File: src/rtl/image_pixel_packer.sv
// Packs a fval/lval-qualified pixel stream four-to-a-word for the DDR3 write FIFO,
// tracking lines per frame, frame-length errors and words dropped on FIFO overflow.
module image_pixel_packer #(
  parameter int PIX_W = 10
) (
  input  logic             clk_rxg,
  input  logic             rst_rx_n,
  input  logic             fval,
  input  logic             lval,
  input  logic [PIX_W-1:0] pix_data,
  input  logic [11:0]      window_row_length,
  input  logic             fifo_full,
  output logic             fifo_wr_en,
  output logic [63:0]      fifo_din,
  output logic             frame_start,
  output logic             frame_done,
  output logic             frame_err,
  output logic [11:0]      line_cnt,
  output logic             overflow,
  input  logic             clr_overflow,
  output logic [15:0]      drop_cnt
);

  typedef enum logic [1:0] {S_ARM, S_IDLE, S_FRAME} state_t;

  logic             fv_r_q, lv_r_q, fv_dly_q, lv_dly_q;
  logic [PIX_W-1:0] pix_r_q;

  state_t      state_q, state_d;
  logic [1:0]  pix_idx_q, pix_idx_d;
  logic [63:0] word_q, word_d;
  logic [63:0] din_q, din_d;
  logic        wr_pend_q, wr_pend_d;
  logic        start_q, start_d;
  logic        done_q, done_d;
  logic        err_q, err_d;
  logic [11:0] line_cnt_q, line_cnt_d;
  logic        ovf_q, ovf_d;
  logic [15:0] drop_cnt_q, drop_cnt_d;

  logic accept, line_end, fv_fall, lv_fall, drop;

  function automatic logic [63:0] place_pix(input logic [63:0] w, input logic [1:0] idx,
                                            input logic [PIX_W-1:0] p);
    logic [63:0] r;
    r = w;
    r[{idx, 4'b0000} +: PIX_W] = p;
    return r;
  endfunction

  function automatic logic [15:0] sat_inc16(input logic [15:0] v);
    return (v == 16'hFFFF) ? v : v + 16'd1;
  endfunction

  // Input stage: free-running so the reset-exit arm state sees the live fval level
  always_ff @(posedge clk_rxg) begin
    fv_r_q   <= fval;
    lv_r_q   <= lval;
    pix_r_q  <= pix_data;
    fv_dly_q <= fv_r_q;
    lv_dly_q <= lv_r_q;
  end

  assign fv_fall = fv_dly_q & ~fv_r_q;
  assign lv_fall = lv_dly_q & ~lv_r_q;

  always_comb begin
    state_d    = state_q;
    pix_idx_d  = pix_idx_q;
    word_d     = word_q;
    din_d      = din_q;
    wr_pend_d  = 1'b0;
    start_d    = 1'b0;
    done_d     = 1'b0;
    err_d      = 1'b0;
    line_cnt_d = line_cnt_q;
    accept     = 1'b0;
    line_end   = 1'b0;

    case (state_q)
      S_ARM: begin
        if (!fv_r_q) state_d = S_IDLE;
      end
      S_IDLE: begin
        if (fv_r_q) begin
          start_d    = 1'b1;
          line_cnt_d = 12'd0;
          state_d    = S_FRAME;
          accept     = lv_r_q;
        end
      end
      S_FRAME: begin
        accept   = fv_r_q & lv_r_q;
        line_end = lv_fall | (fv_fall & lv_dly_q);
        if (fv_fall) begin
          done_d  = 1'b1;
          state_d = S_IDLE;
        end
      end
      default: state_d = S_ARM;
    endcase

    // Pixel accept and line end are mutually exclusive: line end needs lv_r or fv_r low
    if (accept) begin
      if (pix_idx_q == 2'd3) begin
        din_d     = place_pix(word_q, pix_idx_q, pix_r_q);
        wr_pend_d = 1'b1;
        word_d    = 64'd0;
        pix_idx_d = 2'd0;
      end else begin
        word_d    = place_pix(word_q, pix_idx_q, pix_r_q);
        pix_idx_d = pix_idx_q + 2'd1;
      end
    end

    if (line_end) begin
      line_cnt_d = line_cnt_q + 12'd1;
      if (pix_idx_q != 2'd0) begin
        din_d     = word_q;
        wr_pend_d = 1'b1;
        word_d    = 64'd0;
        pix_idx_d = 2'd0;
      end
    end

    if (done_d) err_d = (line_cnt_d != window_row_length);
  end

  // Write stage: fifo_full is judged in the cycle the word is presented
  assign drop       = wr_pend_q & fifo_full;
  assign fifo_wr_en = wr_pend_q & ~fifo_full;

  always_comb begin
    ovf_d      = ovf_q;
    drop_cnt_d = drop_cnt_q;
    if (clr_overflow) begin
      ovf_d      = 1'b0;
      drop_cnt_d = 16'd0;
    end
    if (drop) begin
      ovf_d      = 1'b1;
      drop_cnt_d = clr_overflow ? 16'd1 : sat_inc16(drop_cnt_q);
    end
  end

  always_ff @(posedge clk_rxg) begin
    if (!rst_rx_n) begin
      state_q    <= S_ARM;
      pix_idx_q  <= 2'd0;
      word_q     <= 64'd0;
      din_q      <= 64'd0;
      wr_pend_q  <= 1'b0;
      start_q    <= 1'b0;
      done_q     <= 1'b0;
      err_q      <= 1'b0;
      line_cnt_q <= 12'd0;
      ovf_q      <= 1'b0;
      drop_cnt_q <= 16'd0;
    end else begin
      state_q    <= state_d;
      pix_idx_q  <= pix_idx_d;
      word_q     <= word_d;
      din_q      <= din_d;
      wr_pend_q  <= wr_pend_d;
      start_q    <= start_d;
      done_q     <= done_d;
      err_q      <= err_d;
      line_cnt_q <= line_cnt_d;
      ovf_q      <= ovf_d;
      drop_cnt_q <= drop_cnt_d;
    end
  end

  assign fifo_din    = din_q;
  assign frame_start = start_q;
  assign frame_done  = done_q;
  assign frame_err   = err_q;
  assign line_cnt    = line_cnt_q;
  assign overflow    = ovf_q;
  assign drop_cnt    = drop_cnt_q;

endmodule

File: config.mk
export PLATFORM = asap7
export DESIGN_NAME = image_pixel_packer
export DESIGN_NICKNAME = d
export VERILOG_FILES = /design/src/rtl/image_pixel_packer.sv
export SDC_FILE = /design/constraint.sdc
export NUM_CORES = 1
export LEC_CHECK = 0
export BUFFER_PORTS_ARGS = -buffer_cell BUFx4_ASAP7_75t_R
export CAP_MARGIN = 20
export CORE_MARGIN = 0.75
export CORE_UTILIZATION = 30
export CORNER = BC
export CTS_BUF_LIST = BUFx8_ASAP7_75t_R BUFx16f_ASAP7_75t_R
export CTS_CLUSTER_DIAMETER = 8
export DETAILED_ROUTE_END_ITERATION = 7
export GPL_ROUTABILITY_DRIVEN = 0
export HOLD_SLACK_MARGIN = 15.0
export PLACE_DENSITY = 0.61
export SLEW_MARGIN = 20
export SYNTH_ARGS = -nofsm -noshare
export SYNTH_HDL_FRONTEND = slang
export SYNTH_SLANG_ARGS = --single-unit
File: constraint.sdc
# times in ps, capacitances in fF
create_clock -name clk_rxg -period 300 [get_ports clk_rxg]
set_input_delay 60 -clock clk_rxg [delete_from_list [all_inputs] [get_ports clk_rxg]]
set_output_delay 60 -clock clk_rxg [all_outputs]
set_load 5 [all_outputs]
; ---- Yosys cells after proc, flatten, opt, wreduce, memory -nomap -nowiden
; Index checks and enable logic that the tools add are counted.
; W data, S select, Z words.
[totals]
reg_bits = 179
inputBits = 28
[op_classes]
addsub = 4
n_eq_ne = 9
shifts = 2
n_mux = 36
n_bitwise = 10
n_reduce_logical = 7
[op_table]
columns = op, count
row1 = $mux W64, 8
row2 = $bwmux W64, 1
row3 = $mux W16, 4
row4 = $shift A10 B8 Y64 const A, 1
row5 = $shiftx A10 B8 Y64, 1
row6 = $mux W12, 3
row7 = $add A16 B1 Y16 const B, 1
row8 = $eq A16 B16 Y1 const B, 1
row9 = $mux W2, 7
row10 = $add A12 B1 Y12 const B, 1
row11 = $ne A12 B12 Y1, 1
row12 = $mux W1, 11
row13 = $ne A2 B2 Y1 const B, 4
row14 = $neg A6 Y8, 1
row15 = $and A1 B1 Y1, 6
row16 = $pmux W2 S3, 1
row17 = $reduce_and A2 Y1, 3
row18 = $eq A2 B2 Y1 const B, 2
row19 = $reduce_bool A2 Y1, 2
row20 = $not A1 Y1, 3
row21 = $reduce_and A3 Y1, 1
row22 = $add A2 B1 Y2 const B, 1
row23 = $eq A2 B1 Y1 const B, 1
row24 = $logic_not A2 Y1, 1
row25 = other kinds (2), 2

; ---- Logic depth before layout (Yosys ltp)
; Gate-level depths: netlist (run 1).
[logic_depth]
depth_word = 7
ltp_mapped = 9

; ---- Worst setup path after synthesis (run 1)
; OpenSTA, ideal clock, no wires.
[synth_timing]
path_kind = reg2reg
from = register drop_cnt_q[0], in the netlist drop_cnt[0]
to = register drop_cnt_q[11], in the netlist drop_cnt[11]
setup_ps = 6.9
arrival_ps = 257.9
path_slack_ps = 35.1
path_stages_with_launch = 10
path_buffers = 2
path_cell_list = DFFHQNx1 -> OR5x1 -> OR5x1 -> OR5x1 -> BUFx3 -> OR2x2 -> BUFx6f -> AND2x4 -> AND5x1 -> OA21x2
[synth_via]
elab_chain_cells = 4
elab_cells_between_ends = 7
classes_between = 1 x add/sub / 2 x eq/ne / 3 x mux / 1 x reduce/logical
[synth_lines]
columns = item, line_no
row1 = "start, declared", 39  ; logic [15:0] drop_cnt_q, drop_cnt_d;
row2 = "start signal, assigned", 170  ; drop_cnt_q <= drop_cnt_d;
row3 = $add A16 B1 Y16, 52  ; return (v == 16'hFFFF) ? v : v + 16'd1;
row4 = $mux W16, 52
row5 = $mux W16, 142  ; drop_cnt_d = clr_overflow ? 16'd1 : sat_inc16(drop_cnt_q);
row6 = $mux W16, 140  ; if (drop) begin
; Parallel ways exist; a longest one is shown, timed or not. The select of a mux whose other input is x is not followed.
; A chain may end at the register's enable or synchronous reset.

; ---- Final worst setup path (run 1)
[layout_timing]
from = register drop_cnt_q[0], in the netlist drop_cnt[0]
to = register drop_cnt_q[6], in the netlist drop_cnt[6]
; The elaborated chain is that of the path after synthesis.

==> run metrics, run 1 <==
outcome completed; Int Power 0.001557 W; clock-pin slew on the worst setup and hold paths 14 ps; Post-Layout Cell Count 1136; root buf cell BUFx8; commonest non-fill, non-tap cell in the layout DFFHQNx1; r2r setup slk 38 ps; DRT iter0 DRCs 182; Compound-Gate Fraction of Synth Area 20.25%; Vias/cell 6.823; Clock power frac 51.2%; hpwl dp 1651 um; layout cell share with drive strength beyond 1 37.32%; Tcrit/Tclk final 87.25%; Die W 20.81 um; initial core utilization 30.28%; Detailed Route WL 2332 um; maximum vdd drop 6.756 mV; worst min-delay path class primary input to flop; crit-path max FO 8; Avg Inst Size Synth 0.1321 sq um; clock skew 5.501 ps; CTS Buf Count 17; antenna fix cells 0; crit end category flop; crit path kind flop to flop; Worst-Skew Late Latency 62 ps; Routed Antenna Nets 0; site row count 71; final hold viol count 0; max cap viols 0; TritonRoute pass-1 iters 4; post-synthesis sequential area ratio 46.65%; die area 433.1 sq um; PortBufs 124; Yosys cell types 39; vias 7751; Slew Limit Fails 0; CTS tree done; Die H 20.81 um; DR DRC count 0; Fill cells 1710; Crit path required time 357 ps; adder-cell share of the synthesized area 0%; post-CTS resize count 0; Post-Synthesis Net Count 875; most frequent cells in the layout 179 x DFFHQNx1, 124 x BUFx4, 113 x INVx1; worst path arrival time 319 ps; Final Net Count 1009; clk sink count 179; Sw Pwr 0.0005082 W; Syn Inst Count 847; Inst Count DP 1080; largest cells by area after synthesis DFFHQNx1 47%, NOR2x1 7.2%, OA21x2 5.5%; setup tns final 0 ps; post-synthesis cell area 111.9 sq um; crit start category flop; Core Region 369.6 sq um; H-tree depth 4; Post-CTS Hold Buffers 22; main combinational cell family by area after synthesis simple AND/OR/NAND/NOR gates; area share of the largest cell type after synthesis 46.65%; worst slew pin tran 96.12 ps; Sw Ratio 24.61%; dominant synthesized flop cell DFFHQNx1; Clock Tree Buf Depth 2; RSZ-0062 raised after global routing false; Max Fclk 3821 MHz; Slew Limit Headroom 69.96%; Flop pwr share 44.4%; total track usage 6.619%; Final Critical Period 261.7 ps; Multi-input gate area 50.96 sq um; yosys warns 1; largest net degree at the start of global routing 36; setup violators final 0; total gr overflow 0; simple-gate portion of the synthesized area 24.13%; Post-CTS Setup Bufs 0; PnR worst setup slack 38.26 ps; Pwr per Cell Area 15090 nW/um^2; vias in the first global route 7083; post-place setup slack 37.02 ps; Area Growth Syn to Fin 22.31%; top-level port count 125; combinational power share 4.4%; Yosys reg bits 179; FFs w/ async S/R, synth 0%; Leak 93.03 nW; drt wl/cell 2.053 um; register area 52.20 sq um; area leader, netlist DFFHQNx1; xor-xnor portion of the synthesized cell area 1.147%; first-pass GRT wire length 3638 um
==> power groups by stage <==
stage | clock, W | sequential (W) | combinational, W
global route | 0.00110 | 0.000915 | 0.0000953
CTS | 0.00107 | 0.000916 | 0.0000911
detailed placement | 0 | 0.000944 | 0.0000847
global placement | 0 | 0.000944 | 0.0000846
floorplan | 0 | 0.000940 | 0.0000651
finish | 0.00106 | 0.000916 | 0.0000914
==> cell usage after synthesis, types with 2 or more instances <==
cell type and instances:
AND2x2 26, AND3x1 19, AND4x1 6, AND5x1 5, AO21x1 40, AO221x1 2, AO32x1 7, AOI211x1 6
AOI21x1 12, BUFx2 48, DFFHQNx1 179, INVx1 112, NAND2x1 53, NAND3x1 2, NOR2x1 92, NOR3x1 2
OA211x2 49, OA21x2 60, OA22x2 4, OAI21x1 5, OAI22x1 10, OR2x2 17, OR3x1 50, OR3x4 2
OR4x1 12, OR5x1 8, XNOR2x2 4, XOR2x2 4
==> per-layer routing <==
metal | track usage (%) | wire (um)
M7 | 0 | 0
M6 | 0 | 0
M5 | 2.169 | 83
M4 | 2.266 | 156
M3 | 12.63 | 1096
M2 | 15.37 | 995
==> cell type report <==
class                      count  area share (%)
sequential                   179           38.14
multi-input combinational    505           37.24
timing repair buffer         166           11.80
clock buffer                  19           4.347
inverter                     112           3.580
tap                          142           3.026
clock inverter                13           1.864
==> critical path, stage by stage (launching register included) <==
cell      delay [ps]
DFFHQNx1          47
OR5x1             44
OR5x1             42
OR5x1             37
BUFx3             19
NOR2x1            23
OR4x1             19
AO221x1           18
INVx1              6
==> per-stage QoR <==
| stage | utilization (%) | hold slack (ps) | cell area [sq um] | power, W |
|---|---|---|---|---|
| 6_report | 37.03 | 25.80 | 136.8 | 0.002065 |
| 5_1_grt | 37.03 | 21.66 | 136.8 | 0.002115 |
| 4_1_cts | 36.99 | 15.22 | 136.7 | 0.002081 |
| 3_5_place_dp | 34.26 | 38.51 | 126.6 | 0.001029 |
| 3_3_place_gp | 34.26 | 38.49 | 126.6 | 0.001029 |
| 2_1_floorplan | - | 37.43 | 111.9 | 0.001005 |
==> flip-flops by register name, summed over array words and instances, names as in the netlist <==
| name | count |
|---|---|
| drop_cnt | 16 |
| fifo_din | 64 |
| frame_done | 1 |
| frame_err | 1 |
| frame_start | 1 |
| fv_dly_q | 1 |
| fv_r_q | 1 |
| line_cnt | 12 |
| lv_dly_q | 1 |
| lv_r_q | 1 |
| overflow | 1 |
| pix_idx_q | 2 |
| pix_r_q | 10 |
| state_q | 2 |
| word_q | 64 |
| wr_pend_q | 1 |
==> path summary, 6_finish.rpt <==
check              start     endpoint  cells after the start
max          drop_cnt[0]  drop_cnt[6]                      8
min          pix_data[5]   pix_r_q[5]                      3
max reg2reg  drop_cnt[0]  drop_cnt[6]                      8
min reg2reg   word_q[62]   word_q[62]                      1
==> cell families after synthesis <==
kind of cell    count (synthesis)
flops                         179
compound gates                201
simple gates                  296
buf+inv                       163
xor+xnor                        8
Note: power is estimated with default switching activity, not from simulation.
==> run 2, diff against run 1 <==
--- a/config.mk
+++ b/config.mk
@@ -7,7 +7,7 @@
 export LEC_CHECK = 0
 export BUFFER_PORTS_ARGS = -buffer_cell BUFx4_ASAP7_75t_R
 export CAP_MARGIN = 20
-export CORE_MARGIN = 0.75
+export CORE_MARGIN = 1
 export CORE_UTILIZATION = 30
 export CORNER = BC
 export CTS_BUF_LIST = BUFx8_ASAP7_75t_R BUFx16f_ASAP7_75t_R
@@ -16,6 +16,7 @@
 export GPL_ROUTABILITY_DRIVEN = 0
 export HOLD_SLACK_MARGIN = 15.0
 export PLACE_DENSITY = 0.61
+export REMOVE_ABC_BUFFERS = 1
 export SLEW_MARGIN = 20
 export SYNTH_ARGS = -nofsm -noshare
 export SYNTH_HDL_FRONTEND = slang
==> run 2 against run 1 <==
Against the previous run:
- cell count grew 0.26%
- non-clock buffer count increased by 3
- flip-flop and latch count is the same
- combinational power about the same
- sequential power barely moved
- design area grew 1.1%
- wire length rose by 1.5%
- clock power is essentially flat
==> run metrics, run 2 (synthesized netlist as in run 1, its figures left out) <==
outcome completed (unchanged); clock skew 5.913 ps (was 5.501 ps); Clock Tree Buf Depth 2 (unchanged); PnR worst setup slack 38.21 ps (was 38.26 ps); antenna fix cells 0 (unchanged); CTS Buf Count 17 (unchanged); vias in the first global route 7121 (was 7083); Die H 21.31 um (was 20.81 um); Worst-Skew Late Latency 61 ps (was 62 ps); post-place setup slack 37.21 ps (was 37.02 ps); PortBufs 124 (unchanged); Slew Limit Headroom 69.90% (was 69.96%); max cap viols 0 (unchanged); final hold viol count 0 (unchanged); routed length on M4 181 um (was 156 um); RSZ-0062 raised after global routing false (unchanged); Crit path required time 355 ps (was 357 ps); Routed Antenna Nets 0 (unchanged); crit path kind flop to flop (unchanged); Max Fclk 3820 MHz (was 3821 MHz); Die W 21.31 um (was 20.81 um); post-CTS resize count 0 (unchanged); Area Growth Syn to Fin 23.61% (was 22.31%); r2r worst-path depth 8 (unchanged); site row count 71 (unchanged); DR WL M3 1087 um (was 1096 um); TritonRoute pass-1 iters 3 (was 4); first-pass GRT wire length 3730 um (was 3638 um); total gr overflow 0 (unchanged); top-level port count 125 (unchanged); crit start category flop (unchanged); Final Critical Period 261.8 ps (was 261.7 ps); Tcrit/Tclk final 87.26% (was 87.25%); Vias/cell 6.815 (was 6.823); setup violators final 0 (unchanged); critical path's slowest cell DFFHQNx1 (unchanged); crit path cell chain OR5x1 > OR5x1 > OR5x1 > BUFx3 > NOR2x1 > OR4x1 > AO221x1 > INVx1 (unchanged); crit end category flop (unchanged); vias 7762 (was 7751); Most common cell on crit path OR5x1 (unchanged); largest net degree at the start of global routing 45 (was 36); hold depth 3 (unchanged); minimum hold slack 25.59 ps (was 25.80 ps); DR DRC count 0 (unchanged); H-tree depth 4 (unchanged); commonest non-fill, non-tap cell in the layout DFFHQNx1 (unchanged); Post-Layout Cell Count 1139 (was 1136); maximum vdd drop 6.396 mV (was 6.756 mV); worst path arrival time 317 ps (was 319 ps); wire length on M2 1039 um (was 995 um); Placed Area 127.0 sq um (was 126.6 sq um); initial core utilization 30.28% (unchanged); drt wl/cell 2.079 um (was 2.053 um); root buf cell BUFx8 (unchanged); Final Net Count 1012 (was 1009); hpwl dp 1658 um (was 1651 um); Inst Count DP 1083 (was 1080); crit-path max cell delay 47 ps (about the same); Slew Limit Fails 0 (unchanged); clock-pin slew on the worst setup and hold paths 16 ps (was 14 ps); Pwr per Cell Area 15060 nW/um^2 (was 15090 nW/um^2); crit-path max FO 8 (unchanged); total track usage 6.379% (was 6.619%); Detailed Route WL 2368 um (was 2332 um); Core Region 369.6 sq um (unchanged); worst slew pin tran 96.33 ps (was 96.12 ps); Post-CTS Setup Bufs 0 (unchanged); most frequent cells in the layout 179 x DFFHQNx1, 124 x BUFx4, 112 x INVx1 (was 179 x DFFHQNx1, 124 x BUFx4, 113 x INVx1); Leak 93.63 nW (was 93.03 nW); WP depth 8 (unchanged); worst min-delay path class primary input to flop (unchanged); finished layout cell area 138.3 sq um (was 136.8 sq um); layout cell share with drive strength beyond 1 37.61% (was 37.32%); number of buffers and inverters on the critical path 2 (unchanged); crit-path leading delay family simple AND/OR/NAND/NOR gates (unchanged); die area 454.2 sq um (was 433.1 sq um); clk sink count 179 (unchanged); DRT iter0 DRCs 206 (was 182); CTS tree done (unchanged)
[run 2: per-layer routing]
layer / part of all wire (%) / vias up / track usage [%]
M4: 7.6 / 64 / 2.601
M2: 44 / 4245 / 15.39
M7: 0 / - / 0
M1: - / 3113 / -
M6: 0 / 0 / 0
M3: 46 / 340 / 11.75
M5: 2.5 / 0 / 1.590
[run 2: timing repair]
action	CTS	global route
setup endpoints to repair	0	0
hold buffers	22	2
hold endpoints to repair	12	2
[run 2: worst reg2reg max path, delay by kind of cell, from the launching register on]
family                 cells  stage delay [ps]
AOI/OAI and AO/OA          1               18
buffers and inverters      2               25
DFF                        1               47
and+or+nand+nor            5              168
[run 2: metrics by stage]
stage	TNS, ps	utilization, %	total power (W)
global placement	0	34.36	0.001029
CTS	0	37.39	0.002099
floorplan	-10044	-	0.0009929
global route	0	37.42	0.002131
detailed placement	0	34.36	0.001029
finish	0	37.42	0.002083
[run 2: where the power goes]
part | switching (W) | leakage [nW] | internal [W] | total (W)
Combinational | 0.0000485 | 56.9 | 0.0000428 | 0.0000913
Clock | 0.000473 | 7.40 | 0.000604 | 0.00108
Sequential | 0.00000952 | 29.3 | 0.000906 | 0.000915
[run 2: area by class of cell]
type	instances	area, sq um
fillers	1689	231.3
flip-flops and latches	179	52.20
multi-input cells	505	50.96
repair buffers	169	16.53
clock buffers	19	5.803
inverters	112	4.899
well taps	142	4.141
clock inverters	13	3.776
[run 2: path summary, 6_finish.rpt]
kind | startpoint | endpoint | slack [ps]
max | drop_cnt[0] | drop_cnt[6] | 38
max reg2reg | drop_cnt[0] | drop_cnt[6] | 38
min reg2reg | word_q[45] | word_q[45] | 39
min | pix_data[7] | pix_r_q[7] | 26
==> run 3, diff against run 2 <==
--- a/config.mk
+++ b/config.mk
@@ -5,7 +5,7 @@
 export SDC_FILE = /design/constraint.sdc
 export NUM_CORES = 1
 export LEC_CHECK = 0
-export BUFFER_PORTS_ARGS = -buffer_cell BUFx4_ASAP7_75t_R
+export BUFFER_PORTS_ARGS = -buffer_cell BUFx3_ASAP7_75t_R
 export CAP_MARGIN = 20
 export CORE_MARGIN = 1
 export CORE_UTILIZATION = 30
==> run 3 against run 2 <==
Against the previous run:
- worst hold slack worse by 6.5 ps
- global-route usage barely moved
- cell count shrank 0.35%
- design area decreased by 1.7%
- fmax shrank 3.9%
- register-to-register slack worse by 11 ps
- non-clock buffer count is 4 lower
- sequential power about the same
- sequential share of layout area rose by 0.66 points
- clock-buffer cell count grew 2
- total power up 0.59%
- critical path depth decreased by 2
- critical path type unchanged
- highest routed layer unchanged
==> run metrics, run 3 (synthesized netlist as in run 1, its figures left out) <==
r2r worst-path depth 6 (was 8); Die W 21.31 um (unchanged); worst path arrival time 324 ps (was 317 ps); CTS Buf Count 17 (unchanged); die area 454.2 sq um (unchanged); layout cell share with drive strength beyond 1 37.36% (was 37.61%); crit path cell chain BUFx3 > NOR2x1 > AO21x2 > BUFx24 > NAND2x1 > OA211x2 (was OR5x1 > OR5x1 > OR5x1 > BUFx3 > NOR2x1 > OR4x1 > AO221x1 > INVx1); clock-pin slew on the worst setup and hold paths 13 ps (was 16 ps); most frequent cells in the layout 179 x DFFHQNx1, 137 x BUFx3, 112 x INVx1 (was 179 x DFFHQNx1, 124 x BUFx4, 112 x INVx1); clock skew 6.203 ps (was 5.913 ps); crit start category flop (unchanged); antenna fix cells 0 (unchanged); drt wl/cell 2.102 um (was 2.079 um); Detailed Route WL 2386 um (was 2368 um); CTS tree done (unchanged); Tcrit/Tclk final 90.78% (was 87.26%); CP endpoint fifo_din[14] (was drop_cnt[6]); root buf cell BUFx8 (unchanged); crit end category flop (unchanged); hpwl dp 1659 um (was 1658 um); Max Fclk 3672 MHz (was 3820 MHz); RSZ-0062 raised after global routing false (unchanged); largest net degree at the start of global routing 55 (was 45); Setup crit start pix_idx_q[0] (was drop_cnt[0]); Clock Tree Buf Depth 2 (unchanged); DR WL M3 1085 um (was 1087 um); crit-path max FO 54 (was 8); outcome completed (unchanged); vias 7787 (was 7762); total gr overflow 0 (unchanged); Die H 21.31 um (unchanged); TritonRoute pass-1 iters 4 (was 3); Pwr per Cell Area 15410 nW/um^2 (was 15060 nW/um^2); critical path's slowest cell DFFHQNx1 (unchanged); max cap viols 0 (unchanged); DR DRC count 0 (unchanged); vias in the first global route 7197 (was 7121); Worst-Skew Late Latency 62 ps (was 61 ps); DRT iter0 DRCs 182 (was 206); Worst R2R End fifo_din[14] (was drop_cnt[6]); number of buffers and inverters on the critical path 2 (unchanged); PortBufs 124 (unchanged); worst min-delay path class primary input to flop (unchanged); first-pass GRT wire length 3720 um (was 3730 um); minimum hold slack 19.14 ps (was 25.59 ps); total power 0.002095 W (was 0.002083 W); Final Net Count 1008 (was 1012); crit-path leading delay family compound AO/OA/AOI/OAI gates (was simple AND/OR/NAND/NOR gates); top-level port count 125 (unchanged); routed length on M4 191 um (was 181 um); H-tree depth 4 (unchanged); crit path kind flop to flop (unchanged); Leak 92.92 nW (was 93.63 nW); site row count 71 (unchanged); setup violators final 0 (unchanged); WP depth 6 (was 8); Slew Limit Headroom 70.25% (was 69.90%); Crit path required time 352 ps (was 355 ps); Vias/cell 6.861 (was 6.815); maximum vdd drop 5.996 mV (was 6.396 mV); crit-path max cell delay 50 ps (was 47 ps); Slew Limit Fails 0 (unchanged); worst slew pin tran 95.21 ps (was 96.33 ps); Routed Antenna Nets 0 (unchanged); commonest non-fill, non-tap cell in the layout DFFHQNx1 (unchanged); worst r2r src pix_idx_q[0] (was drop_cnt[0]); post-CTS resize count 0 (unchanged); Final Critical Period 272.3 ps (was 261.8 ps); total track usage 6.395% (was 6.379%); wire length on M2 1051 um (was 1039 um); initial core utilization 30.28% (unchanged); final hold viol count 0 (unchanged); Core Region 369.6 sq um (unchanged); Area Growth Syn to Fin 21.50% (was 23.61%); clk sink count 179 (unchanged); r2r setup slk 28 ps (was 38 ps)
==> run 3: cell types whose count changed in the layout (fill, tap and decap cells not counted), moves of 2 or more <==
cell and delta:
BUFx3 +121, BUFx6f -2, INVx5 +3, CKINVDCx10 -2
BUFx4 -124
==> run 3: cell type report <==
class	instances	area (sq um)
flip-flops and latches	179	52.20
well taps	142	4.141
clock buffers	21	6.299
fillers	1698	233.6
multi-input cells	505	50.96
repair buffers	165	14.61
clock inverters	11	2.843
inverters	112	4.899
==> run 3: tightest hold or removal path, stage by stage <==
cell   delay (ps)
BUFx2          10
BUFx3          11
BUFx2          12
==> run 3: timing repair <==
action,CTS,global route
hold buffers,24,0
endpoints found under the hold margin,12,0
setup buffers,0,0
==> run 3: stage by stage <==
step	std cells	utilization, %	setup TNS (ps)	setup WS [ps]	cell area, sq um
after floorplan	796	-	-10044	-154.7	108.0
after global placement	1079	33.84	0	37.19	125.1
after detailed placement	1079	33.84	0	34.97	125.1
after CTS	1135	36.79	0	37.52	135.9
after global routing	1135	36.79	0	15.97	135.9
final	1135	36.79	0	27.67	135.9
==> run 3: where the power goes <==
| group | switching (W) | internal [W] |
|---|---|---|
| Sequential | 0.00000940 | 0.000906 |
| Combinational | 0.0000490 | 0.0000405 |
| Clock | 0.000453 | 0.000637 |
==> run 3: worst min path at each step <==
stage | start | end | slack (ps) | depth (start not counted)
floorplan | word_q[10] | word_q[10] | 38 | 1
global placement | word_q[10] | word_q[10] | 38 | 1
detailed placement | word_q[62] | word_q[62] | 38 | 1
CTS | pix_data[4] | pix_r_q[4] | 17 | 3
global route | pix_data[7] | pix_r_q[7] | 17 | 3
finish | pix_data[4] | pix_r_q[4] | 19 | 3
==> run 3: routing by layer <==
metal  part of all wire [%]  global-route usage, %  vias to the layer above
M3                       45                  11.89                      417
M1                        -                      -                     3105
M6                        0                      0                        0
M5                      2.4                  1.741                        0
M7                        0                      0                        -
M2                       44                  15.50                     4195
M4                      8.0                  2.251                       70
